==> src/rtl/uart_ook_pkg.sv <==
// uart_ook_pkg: shared constants, encoder state type and chip pattern helper
package uart_ook_pkg;
    localparam int MODE_RAW = 0;
    localparam int MODE_PWM = 1;
    localparam int MODE_MAN = 2;
    localparam int SYNC_HI_CHIPS = 1;
    localparam int SYNC_LO_CHIPS = 31;
    localparam int CHIPS_PER_BIT = 4;

    typedef logic [1:0] enc_state_t;
    localparam enc_state_t ST_IDLE = 2'd0;
    localparam enc_state_t ST_LOAD = 2'd1;
    localparam enc_state_t ST_SYNC = 2'd2;
    localparam enc_state_t ST_DATA = 2'd3;

    // Level of chip k (0..63) of one repetition: 32 sync chips, then 8 bits MSB-first
    function automatic logic chip_level(input int mode, input logic [7:0] b, input logic [5:0] k);
        logic bit_v;
        logic [1:0] ph;
        bit_v = b[3'd7 - k[4:2]];
        ph = k[1:0];
        if (!k[5])
            return k[4:0] < 5'(SYNC_HI_CHIPS);
        return mode == MODE_MAN ? (bit_v ? !ph[1] : ph[1]) : (bit_v ? ph != 2'd3 : ph == 2'd0);
    endfunction
endpackage

==> src/rtl/uart_rx_8n1.sv <==
// uart_rx_8n1: 8N1 receiver on an already synchronised line, start bit confirmed at mid-bit
module uart_rx_8n1 #(
    parameter int BAUD_DIV = 1250
) (
    input  logic       clk,
    input  logic       rst,
    input  logic       rx,
    output logic [7:0] data,
    output logic       valid,
    output logic       frame_err
);
    localparam int CW = $clog2(BAUD_DIV);
    localparam logic [1:0] R_IDLE = 2'd0;
    localparam logic [1:0] R_START = 2'd1;
    localparam logic [1:0] R_DATA = 2'd2;
    localparam logic [1:0] R_STOP = 2'd3;

    logic [1:0] state;
    logic [CW-1:0] cnt;
    logic [2:0] bit_idx;
    logic rx_prev;
    logic half_end, baud_end;

    assign half_end = cnt == CW'(BAUD_DIV / 2 - 1);
    assign baud_end = cnt == CW'(BAUD_DIV - 1);

    always_ff @(posedge clk or posedge rst) begin
        if (rst) begin
            state <= R_IDLE;
            cnt <= '0;
            bit_idx <= '0;
            rx_prev <= 1'b1;
            data <= '0;
            valid <= 1'b0;
            frame_err <= 1'b0;
        end else begin
            rx_prev <= rx;
            valid <= 1'b0;
            frame_err <= 1'b0;
            cnt <= (state == R_IDLE || (state == R_START ? half_end : baud_end)) ? '0 : cnt + CW'(1);
            if (state == R_IDLE) begin
                state <= (rx_prev && !rx) ? R_START : R_IDLE;
            end else if (state == R_START) begin
                if (half_end)
                    state <= rx ? R_IDLE : R_DATA;
            end else if (baud_end) begin
                if (state == R_DATA) begin
                    data <= {rx, data[7:1]};
                    bit_idx <= bit_idx + 3'd1;
                    if (bit_idx == 3'd7)
                        state <= R_STOP;
                end else begin
                    valid <= rx;
                    frame_err <= !rx;
                    state <= R_IDLE;
                end
            end
        end
    end
endmodule

==> src/rtl/uart_ook_encoder.sv <==
// uart_ook_encoder: UART bytes buffered in a FIFO and keyed out as repeated OOK chip frames
module uart_ook_encoder
    import uart_ook_pkg::*;
#(
    parameter int BAUD_DIV = 1250,
    parameter int CHIP_CLKS = 3600,
    parameter int FIFO_DEPTH = 16,
    parameter int REPEAT = 4,
    parameter int MODE = 1
) (
    input  logic clk,
    input  logic rst,
    input  logic uart_rx,
    output logic rf_tx,
    output logic busy,
    output logic overflow,
    output logic frame_err
);
    localparam int AW = $clog2(FIFO_DEPTH);
    localparam int TW = $clog2(CHIP_CLKS);

    logic sync_1, sync_n, rx_sync;
    logic [7:0] rx_data;
    logic rx_valid;
    logic [7:0] mem [FIFO_DEPTH];
    logic [AW-1:0] rd_ptr, wr_ptr;
    logic [AW:0] count;
    logic full, push, pop;
    enc_state_t state;
    logic [TW-1:0] tmr;
    logic [5:0] chip;
    logic [3:0] rep;
    logic [7:0] cur;
    logic rf_q, chip_end, last_chip, done;

    // Second stage stores the inverted line so raw mode keys straight from a flop
    always_ff @(posedge clk or posedge rst) begin
        if (rst) begin
            sync_1 <= 1'b1;
            sync_n <= 1'b0;
        end else begin
            sync_1 <= uart_rx;
            sync_n <= ~sync_1;
        end
    end

    assign rx_sync = ~sync_n;

    uart_rx_8n1 #(.BAUD_DIV(BAUD_DIV)) u_rx (
        .clk(clk),
        .rst(rst),
        .rx(rx_sync),
        .data(rx_data),
        .valid(rx_valid),
        .frame_err(frame_err)
    );

    assign full = count == (AW+1)'(FIFO_DEPTH);
    assign pop = state == ST_LOAD;
    assign push = rx_valid && (!full || pop);

    always_ff @(posedge clk)
        if (push)
            mem[wr_ptr] <= rx_data;

    always_ff @(posedge clk or posedge rst) begin
        if (rst) begin
            rd_ptr <= '0;
            wr_ptr <= '0;
            count <= '0;
            overflow <= 1'b0;
        end else begin
            overflow <= rx_valid && full && !pop;
            if (push)
                wr_ptr <= wr_ptr + AW'(1);
            if (pop)
                rd_ptr <= rd_ptr + AW'(1);
            count <= count + {{AW{1'b0}}, push} - {{AW{1'b0}}, pop};
        end
    end

    assign chip_end = tmr == TW'(CHIP_CLKS - 1);
    assign last_chip = chip == 6'(SYNC_HI_CHIPS + SYNC_LO_CHIPS + 8 * CHIPS_PER_BIT - 1);
    assign done = last_chip && rep == 4'(REPEAT - 1);

    always_ff @(posedge clk or posedge rst) begin
        if (rst) begin
            state <= ST_IDLE;
            tmr <= '0;
            chip <= '0;
            rep <= '0;
            cur <= '0;
            rf_q <= 1'b0;
        end else if (state == ST_IDLE) begin
            rf_q <= 1'b0;
            if (MODE != MODE_RAW && count != '0)
                state <= ST_LOAD;
        end else if (state == ST_LOAD) begin
            cur <= mem[rd_ptr];
            tmr <= '0;
            chip <= '0;
            rep <= '0;
            rf_q <= chip_level(MODE, mem[rd_ptr], 6'd0);
            state <= ST_SYNC;
        end else begin
            tmr <= chip_end ? '0 : tmr + TW'(1);
            if (chip_end) begin
                chip <= chip + 6'd1;
                rf_q <= done ? 1'b0 : chip_level(MODE, cur, chip + 6'd1);
                if (last_chip) begin
                    rep <= rep + 4'd1;
                    state <= done ? ST_IDLE : ST_SYNC;
                end else if (chip == 6'(SYNC_HI_CHIPS + SYNC_LO_CHIPS - 1)) begin
                    state <= ST_DATA;
                end
            end
        end
    end

    assign rf_tx = MODE == MODE_RAW ? sync_n : rf_q;
    assign busy = MODE != MODE_RAW && (count != '0 || state != ST_IDLE);
endmodule
==> config.mk <==
export PLATFORM = ihp-sg13g2
export DESIGN_NAME = uart_ook_encoder
export DESIGN_NICKNAME = d
export VERILOG_FILES = /design/src/rtl/uart_ook_pkg.sv /design/src/rtl/uart_rx_8n1.sv /design/src/rtl/uart_ook_encoder.sv
export SDC_FILE = /design/constraint.sdc
export NUM_CORES = 1
export LEC_CHECK = 0
export BUFFER_PORTS_ARGS = -buffer_cell sg13g2_buf_2
export CAP_MARGIN = 40
export CORE_ASPECT_RATIO = 1.75
export CORE_MARGIN = 24
export CORE_UTILIZATION = 50
export CTS_CLUSTER_SIZE = 6
export DETAILED_ROUTE_END_ITERATION = 12
export GPL_TIMING_DRIVEN = 0
export PLACE_DENSITY_LB_ADDON = 0.15
export SETUP_SLACK_MARGIN = 0.1
export SLEW_MARGIN = 10
export SYNTH_ARGS = -nofsm -noshare
export SYNTH_HDL_FRONTEND = slang
export SYNTH_HIERARCHICAL = 1
export SYNTH_SLANG_ARGS = --single-unit
==> constraint.sdc <==
create_clock -name clk -period 1.6 [get_ports clk]
set_input_delay 0.08 -clock clk [delete_from_list [all_inputs] [get_ports clk]]
set_output_delay 0.08 -clock clk [all_outputs]
set_load 0.01 [all_outputs]
==> results of run 1 <==
-- logic make-up (layout without fill, tap and decap cells) --
kind of cell | count (synthesis) | count (layout) | synth area share (%)
AOI/OAI and AO/OA | 69 | 69 | 3.87
and+or+nand+nor | 164 | 164 | 8.71
muxes | 188 | 188 | 22.9
DFF | 204 | 204 | 56.3
buffers and inverters | 98 | 196 | 5.71
xor gates and xnor gates | 30 | 30 | 2.45
other | 1 | 128 | 0.0409
-- placed cells by master (no fill, tap or decap), types with 4 or more instances in the layout --
cell type      count
nor4_2             4
buf_16            40
buf_8             26
and3_1             4
nor2_2             7
nor2b_1            8
nand2_1           32
nor3_1            13
a22oi_1           15
nand2b_1           7
buf_4             19
buf_1             44
xor2_1             9
mux2_1           146
inv_1             32
dfrbpq_1         204
and2_1             9
tiehi            128
mux2_2            10
a21oi_1            8
nor2_1            25
buf_2             26
a21o_1             5
xnor2_1           21
mux4_1            32
and4_1             4
nand4_1           14
nand3b_1           4
nand3_1           20
o21ai_1           38
dlygate4sd2_1      8
-- through the flow --
step | area [um^2] | worst slack (ns)
final | 21300 | 0.148
after global routing | 21300 | 0.103
after CTS | 21100 | 0.0929
after detailed placement | 19000 | -0.632
after global placement | 18700 | -0.0186
after floorplan | 18700 | 0.399
-- worst register-to-register path, stage by stage, from the launching register on --
cell and delay [ns]:
dfrbpq_1 0.17, buf_4 0.12, buf_8 0.12, buf_4 0.15, buf_8 0.12, mux4_1 0.24
mux2_1 0.13, a22oi_1 0.19, o21ai_1 0.08
-- registers in the layout, indices dropped and copies added (netlist names), 5 cells and up --
| register | flops |
|---|---|
| mem | 128 |
| tmr | 12 |
| u_rx/data | 8 |
| u_rx/cnt | 11 |
| cur | 8 |
| chip | 6 |
| count | 5 |
-- synthesized netlist by cell type, types with 4 or more instances --
master         count  area, um^2
dfrbpq_1         204        9990
mux2_1           147        2670
o21ai_1           38         345
inv_1             32         174
mux4_1            32        1220
nand2_1           32         232
nor2_1            28         203
xnor2_1           21         305
nand3_1           20         181
buf_1             18         131
buf_2             16         145
a22oi_1           15         163
nand4_1           14         152
buf_4             13         189
nor3_1            13         118
buf_8             11         259
and2_1             9        81.6
mux2_2             9         180
xor2_1             9         131
a21oi_1            8        72.6
dlygate4sd2_1      8         116
nor2b_1            8        72.6
nand2b_1           7        63.5
a21o_1             5        63.5
and3_1             4        50.8
and4_1             4        58.1
nand3b_1           4        50.8
nor2_2             4        43.5
-- per-layer routing --
metal   wire length (um)  vias up  track usage, %
Metal5                 0        -               0
Metal4              1270        0           0.623
Metal3             10000      137            8.63
Metal2             19900     2931            22.4
Metal1                 -     3206               -
-- worst paths after layout --
path / end / slack [ns]
worst max-delay path: cur[2] / 0.15
worst min-delay path: sync_n / 0.19
worst max register to register: cur[2] / 0.15
worst min register to register: sync_n / 0.19
max in group asynchronous: count[2] / 0.71
min in group asynchronous: rd_ptr[2] / 0.25
-- repair_timing --
action,in CTS,in global routing
setup buffers,1,3
setup endpoints to repair,15,90
pin swaps,1,3
gates resized for setup,22,17
hold buffers,1,0
endpoints found under the hold margin,1,0
-- power by group --
group | total [mW] | internal, mW | switching [mW]
logic | 0.212 | 0.0852 | 0.127
clock network | 5.73 | 4.02 | 1.71
registers | 7.09 | 7.03 | 0.0679
total | 13.0 | 11.1 | 1.90
-- final cells by class --
cell class	instances	area share, %
tie cells	128	4.37
flip-flops and latches	204	47.0
repair buffers	49	2.22
plain buffers	66	4.20
clock buffers	49	9.53
inverters	32	0.819
multi-input cells	451	31.8
==> results.sh, run 1 <==
export IMPL_fillerInstances=1665
export IMPL_netlist_instances=754
export IMPL_numCtsBuffers=43
export IMPL_yosys_register_bits=204
export IMPL_critPathRequiredTime_ns=1.76
export IMPL_core_area_um2=34900
export IMPL_dp_hpwl_um=24100
export IMPL_final_instance_count_excl_fill=979
export IMPL_synth_warnings=4
export IMPL_holdWs_ns=0.192
export IMPL_antenna_cells=0
export IMPL_hold_start="sync_1"
export IMPL_routed_wl_um=31300
export IMPL_clkSlewWorstSetupHoldPaths_ns=0.02
export IMPL_clock_fmax_mhz=689
export IMPL_cp_cell_sequence="buf_4 -> buf_8 -> buf_4 -> buf_8 -> mux4_1 -> mux2_1 -> a22oi_1 -> o21ai_1"
export IMPL_synth_flop_cell="dfrbpq_1"
export IMPL_hold_path_depth=0
export IMPL_viasPerCell=6.41
export IMPL_max_stage_delay_ns=0.24
export IMPL_row_count=65
export IMPL_grt_start_max_net_pins=9
export IMPL_r2r_cells=8
export IMPL_grt_pass1_vias=6542
export IMPL_crit_cells=8
export IMPL_status="finished clean"
export IMPL_postLayoutCoreUtil_pct=60.9
export IMPL_antenna_found_initial=0
export IMPL_ant_nets=0
export IMPL_layout_min_cycle_time_ns=1.45
export IMPL_power_ir_vdd_worst_uv=8820
export IMPL_finalHoldViolations=0
export IMPL_cts_tree="done"
export IMPL_layout_area_seq_um2=9990
export IMPL_drv_cap=0
export IMPL_place_inst=925
export IMPL_drc=0
export IMPL_p_leak_nw=1010
export IMPL_cts_root_buf="buf_8"
export IMPL_wl_per_cell_um=31.9
export IMPL_die_w_um=190
export IMPL_finalPower_mw=13.0
export IMPL_rsz0062_at_grt="false"
export IMPL_cpLargestDelayFamily="buffers and inverters"
export IMPL_port_buffers=6
export IMPL_clock_skew_ns=0.00997
export IMPL_grt_overflow=0
export IMPL_worst_path_max_delay_cell="mux4_1"
export IMPL_p_per_area_nw_per_um2=613
export IMPL_dr_pass1_iters=5
export IMPL_tightest_slew_ns=0.398
export IMPL_clock_sinks=204
export IMPL_worst_setup_path_end_kind="register"
export IMPL_setup_viol=0
export IMPL_setup_tns_ns=0
export IMPL_vias=6274
export IMPL_worstPathArrival_ns=1.61
export IMPL_finalNetCount=978
export IMPL_hp_class="register to register"
export IMPL_die_h_um=297
export IMPL_drive_gt1_share_pct=14.0
export IMPL_yosysUniqueCellTypes=39
export IMPL_die_area_um2=56600
export IMPL_crit_start="rd_ptr[0]"
export IMPL_cp_start_kind="register"
export IMPL_floorplan_initialDensity_pct=50.8
export IMPL_critical_path_class="register to register"
export IMPL_slew_headroom_pct=84.1
export IMPL_clock_latency_ns=0.30
export IMPL_grt_pass1_wl_um=48200
export IMPL_cts_max_path_buffers=3
export IMPL_cts_htree_levels=3
export IMPL_multiInputGateArea_um2=6770
export IMPL_drtIter0Drc=410
export IMPL_place_congestion=0.464
export IMPL_syn2layout_area_growth_pct=19.8
export IMPL_syn_area_per_cell_um2=23.5
export IMPL_ys_seq_area_share_pct=56.3
export IMPL_critical_path_n_buffers_inverters=4
export IMPL_syn_area_um2=17800
export IMPL_tap_cells=0
export IMPL_finalCritPeriodShare_pct=90.8
export IMPL_timing_rr_start="rd_ptr[0]"
export IMPL_num_io_pins=7
export IMPL_fanout_violations=0
export IMPL_grt_usage_pct=7.51
export IMPL_slew_viol_final=0
export IMPL_critPathMaxFanout=8
Power figures use the tool's default switching activity.
==> run 2: changes to the inputs <==
Settings changed: BUFFER_PORTS_ARGS -buffer_cell sg13g2_buf_2 to -buffer_cell sg13g2_buf_1, CORE_MARGIN 24 to 25.
==> results.sh, run 2 (same netlist as run 1, synthesis figures left out) <==
export IMPL_finalHoldViolations=0
export IMPL_hp_class="register to register"
export IMPL_die_h_um=299
export IMPL_grt_pass1_vias=6512
export IMPL_setup_viol=0
export IMPL_layout_area_seq_um2=9990
export IMPL_place_congestion=0.460
export IMPL_power_ir_vdd_worst_uv=7980
export IMPL_rrSetupSlack_ns=0.19
export IMPL_finalPower_mw=13.0
export IMPL_viasPerCell=6.41
export IMPL_grt_overflow=0
export IMPL_place_inst=924
export IMPL_multiInputGateArea_um2=6760
export IMPL_grt_start_max_net_pins=9
export IMPL_die_area_um2=57600
export IMPL_antenna_cells=0
export IMPL_drv_cap=0
export IMPL_wl_per_cell_um=31.7
export IMPL_fanout_violations=0
export IMPL_layout_min_cycle_time_ns=1.41
export IMPL_drtIter0Drc=385
export IMPL_critPathMaxFanout=8
export IMPL_ant_nets=0
export IMPL_p_leak_nw=1010
export IMPL_routed_wl_um=31000
export IMPL_r2r_cells=6
export IMPL_clock_skew_ns=0.00659
export IMPL_vias=6285
export IMPL_antenna_found_initial=0
export IMPL_cts_max_path_buffers=3
export IMPL_grt_pass1_wl_um=47900
export IMPL_hold_path_depth=0
export IMPL_num_io_pins=7
export IMPL_core_area_um2=34800
export IMPL_dr_wl_metal3_um=10300
export IMPL_clock_fmax_mhz=709
export IMPL_critPathRequiredTime_ns=1.78
export IMPL_r2r_end="u_rx/data[0]"
export IMPL_largest_register_ffs=128
export IMPL_cp_cell_sequence="or4_1 -> nor2_2 -> and3_1 -> buf_8 -> buf_1 -> mux2_1"
export IMPL_max_stage_delay_ns=0.29
export IMPL_clock_sinks=204
export IMPL_row_count=65
export IMPL_worst_path_max_delay_cell="or4_1"
export IMPL_tap_cells=0
export IMPL_dr_pass1_iters=5
export IMPL_critical_path_class="register to register"
export IMPL_die_w_um=192
export IMPL_slew_headroom_pct=84.3
export IMPL_drive_gt1_share_pct=13.3
export IMPL_hold_end="sync_n"
export IMPL_clkSlewWorstSetupHoldPaths_ns=0.02
export IMPL_status="finished clean"
export IMPL_metal4_length_um=1270
export IMPL_layout_commonest_cell="dfrbpq_1"
export IMPL_floorplan_initialDensity_pct=51.0
export IMPL_cp_start_kind="register"
export IMPL_hold_start="sync_1"
export IMPL_rsz0062_at_grt="false"
export IMPL_layout_common_cells="204 x dfrbpq_1, 147 x mux2_1, 128 x tiehi"
export IMPL_worstPathArrival_ns=1.59
export IMPL_final_instance_count_excl_fill=980
export IMPL_fillerInstances=1624
export IMPL_dp_hpwl_um=24000
export IMPL_cts_root_buf="buf_8"
export IMPL_finalCritPeriodShare_pct=88.2
export IMPL_syn2layout_area_growth_pct=19.5
export IMPL_tightest_slew_ns=0.395
export IMPL_clock_latency_ns=0.30
export IMPL_drt_metal2_wl_um=19500
export IMPL_p_per_area_nw_per_um2=615
export IMPL_grt_usage_pct=7.34
export IMPL_slew_viol_final=0
export IMPL_cts_tree="done"
export IMPL_top_regs="mem x128, tmr x12, u_rx/cnt x11"
export IMPL_largest_register="mem"
export IMPL_port_buffers=6
export IMPL_cts_htree_levels=3
export IMPL_timing_rr_start="u_rx/cnt[1]"
export IMPL_drc=0
export IMPL_worst_setup_path_end_kind="register"
export IMPL_numCtsBuffers=43
export IMPL_finalNetCount=979
[run 2: worst max-delay path, delay by kind of cell (launching register included)]
| kind | cells | cell delay (ns) |
|---|---|---|
| flops | 1 | 0.21 |
| mux | 1 | 0.21 |
| buf+inv | 2 | 0.28 |
| simple gates | 3 | 0.58 |
[run 2: routing by layer]
layer   track usage (%)  part of all wire, %  vias to the layer above
Metal1                -                    -                     3200
Metal5                0                    0                        -
Metal3             8.63                   33                      156
Metal2             21.6                   63                     2929
Metal4            0.584                  4.1                        0
[run 2: report_power, final]
| group | total [mW] | switching, mW | internal (mW) |
|---|---|---|---|
| clock | 5.74 | 1.71 | 4.02 |
| combinational | 0.215 | 0.131 | 0.0843 |
| sequential | 7.09 | 0.0673 | 7.02 |
[run 2: how the worst max path moves through the flow]
| stage | start | to | cells past startpoint |
|---|---|---|---|
| detailed placement | rd_ptr[0] | cur[2] | 8 |
| CTS | rd_ptr[0] | cur[2] | 8 |
| floorplan | rd_ptr[0] | cur[4] | 6 |
| finish | u_rx/cnt[1] | u_rx/data[0] | 6 |
| global route | u_rx/cnt[1] | u_rx/data[0] | 6 |
| global placement | rst | cur[0] | 2 |
[run 2: area by class of cell]
class	instances	area share, %
Multi-Input combinational cell	451	31.9
Inverter	32	0.821
Sequential cell	204	47.1
Clock buffer	49	9.55
Buffer	66	4.07
Timing Repair Buffer	50	2.19
Tie cell	128	4.38
[run 2: stage by stage]
stage	TNS (ns)	area [um^2]	hold slack, ns	util (%)	worst slack [ns]
3_3_place_gp	0	18700	0.185	53.8	0.00151
6_report	0	21200	0.191	61.0	0.189
3_5_place_dp	-3.31	19000	0.184	54.6	-0.532
5_1_grt	0	21200	0.194	61.0	0.0928
4_1_cts	0	21100	0.191	60.7	0.103
2_1_floorplan	0	18700	0.131	-	0.399
[run 2: repair_timing]
action	4_1_cts	5_1_grt
gates resized for setup	20	12
pin swaps	0	3
cloned	0	0
hold buffers	1	0
setup buffers	0	6
endpoints found under the hold margin	1	0
setup endpoints to repair	11	56
==> run 3: changes to the inputs <==
Settings changed: MAX_ROUTING_LAYER set to Metal4, PLACE_DENSITY set to 0.68, PLACE_DENSITY_LB_ADDON 0.15 to not set.
==> results.sh, run 3 (same netlist as run 1, synthesis figures left out) <==
export IMPL_setup_tns_ns=0
export IMPL_critPathRequiredTime_ns=1.77
export IMPL_num_io_pins=7
export IMPL_rrSetupSlack_ns=0.15
export IMPL_worst_setup_path_end_kind="register"
export IMPL_die_w_um=192
export IMPL_drv_cap=0
export IMPL_cpLargestDelayFamily="buffers and inverters"
export IMPL_tightest_slew_ns=0.418
export IMPL_grt_usage_pct=9.71
export IMPL_clock_fmax_mhz=688
export IMPL_max_stage_delay_ns=0.25
export IMPL_wl_per_cell_um=30.2
export IMPL_critical_path_class="register to register"
export IMPL_worstPathArrival_ns=1.62
export IMPL_drive_gt1_share_pct=12.8
export IMPL_largest_register="mem"
export IMPL_timing_rr_start="rd_ptr[0]"
export IMPL_layout_setup_ws_ns=0.146
export IMPL_core_area_um2=34800
export IMPL_worst_path_max_delay_cell="mux4_1"
export IMPL_drc=0
export IMPL_clock_sinks=204
export IMPL_slew_headroom_pct=83.3
export IMPL_critPathMaxFanout=8
export IMPL_r2r_end="cur[6]"
export IMPL_clock_skew_ns=0.00890
export IMPL_layout_common_cells="204 x dfrbpq_1, 147 x mux2_1, 128 x tiehi"
export IMPL_vias=6130
export IMPL_place_congestion=0.563
export IMPL_ant_nets=0
export IMPL_power_ir_vdd_worst_uv=13400
export IMPL_drt_metal2_wl_um=18900
export IMPL_r2r_cells=8
export IMPL_p_leak_nw=1010
export IMPL_die_area_um2=57600
export IMPL_status="finished clean"
export IMPL_p_per_area_nw_per_um2=614
export IMPL_holdWs_ns=0.193
export IMPL_dp_hpwl_um=22500
export IMPL_numCtsBuffers=43
export IMPL_hold_start="sync_1"
export IMPL_routed_wl_um=29600
export IMPL_grt_pass1_vias=6317
export IMPL_cts_max_path_buffers=3
export IMPL_drtIter0Drc=383
export IMPL_largest_register_ffs=128
export IMPL_port_buffers=6
export IMPL_tap_cells=0
export IMPL_hp_class="register to register"
export IMPL_top_regs="mem x128, tmr x12, u_rx/cnt x11"
export IMPL_finalPower_mw=13.0
export IMPL_postLayoutCoreUtil_pct=60.9
export IMPL_layout_commonest_cell="dfrbpq_1"
export IMPL_hold_end="sync_n"
export IMPL_metal4_length_um=760
export IMPL_antenna_cells=0
export IMPL_antenna_found_initial=0
export IMPL_cp_cell_sequence="buf_4 -> buf_8 -> buf_4 -> buf_8 -> mux4_1 -> mux2_1 -> a22oi_1 -> o21ai_1"
export IMPL_rsz0062_at_grt="true"
export IMPL_syn2layout_area_growth_pct=19.5
export IMPL_floorplan_initialDensity_pct=51.0
export IMPL_finalCritPeriodShare_pct=90.9
export IMPL_setup_viol=0
export IMPL_fanout_violations=0
export IMPL_cts_htree_levels=3
export IMPL_grt_pass1_wl_um=45600
export IMPL_slew_viol_final=0
export IMPL_row_count=65
export IMPL_finalNetCount=980
export IMPL_post_place_ws_ns=-0.571
export IMPL_die_h_um=299
export IMPL_cts_tree="done"
export IMPL_finalHoldViolations=0
export IMPL_layout_min_cycle_time_ns=1.45
export IMPL_viasPerCell=6.25
export IMPL_hold_path_depth=0
export IMPL_grt_start_max_net_pins=9
export IMPL_clkSlewWorstSetupHoldPaths_ns=0.02
export IMPL_clock_latency_ns=0.30
export IMPL_cts_root_buf="buf_8"
export IMPL_grt_overflow=0
export IMPL_critical_path_n_buffers_inverters=4
export IMPL_dr_wl_metal3_um=9900
export IMPL_cp_start_kind="register"
export IMPL_dr_pass1_iters=5
==> run 3: through the flow <==
stage,instances,area [um^2]
5_1_grt,981,21200
3_5_place_dp,924,19000
4_1_cts,975,21100
6_report,981,21200
2_1_floorplan,881,18700
3_3_place_gp,887,18700
==> run 3: power by group <==
group	internal [mW]	total, mW	switching, mW
combinational	0.0843	0.206	0.122
sequential	7.02	7.09	0.0649
clock	4.02	5.73	1.71
total	11.1	13.0	1.89
==> run 3: what timing repair did <==
| action | CTS | global route |
|---|---|---|
| gates resized for setup | 18 | 8 |
| setup endpoints to repair | 13 | 131 |
| setup buffers | 1 | 6 |
| endpoints found under the hold margin | 1 | 0 |
| hold buffers | 1 | 0 |
| pin swaps | 1 | 2 |
==> run 3: final cells by class <==
class,count,area (um^2)
inverter,32,174
buffer,66,855
multi-input combinational,451,6760
timing repair buffer,51,464
sequential,204,9990
clock buffer,49,2030
fill,1657,13600
tie,128,929
==> run 3: worst max-delay path by stage <==
stage / to / slack (ns) / cells after the start / startpoint
floorplan: cur[4] / 0.40 / 6 / rd_ptr[0]
global placement: chip[1] / -0.01 / 2 / rst
detailed placement: cur[6] / -0.57 / 8 / rd_ptr[0]
CTS: cur[6] / 0.1 / 8 / rd_ptr[0]
global route: mem[7][5] / 0.05 / 10 / count[1]
finish: cur[6] / 0.15 / 8 / rd_ptr[0]
==> run 3: routing by layer <==
metal   track usage (%)  part of all wire [%]
Metal2             20.9                    64
Metal3             8.40                    33
Metal4            0.177                   2.6
Metal5                -                     0
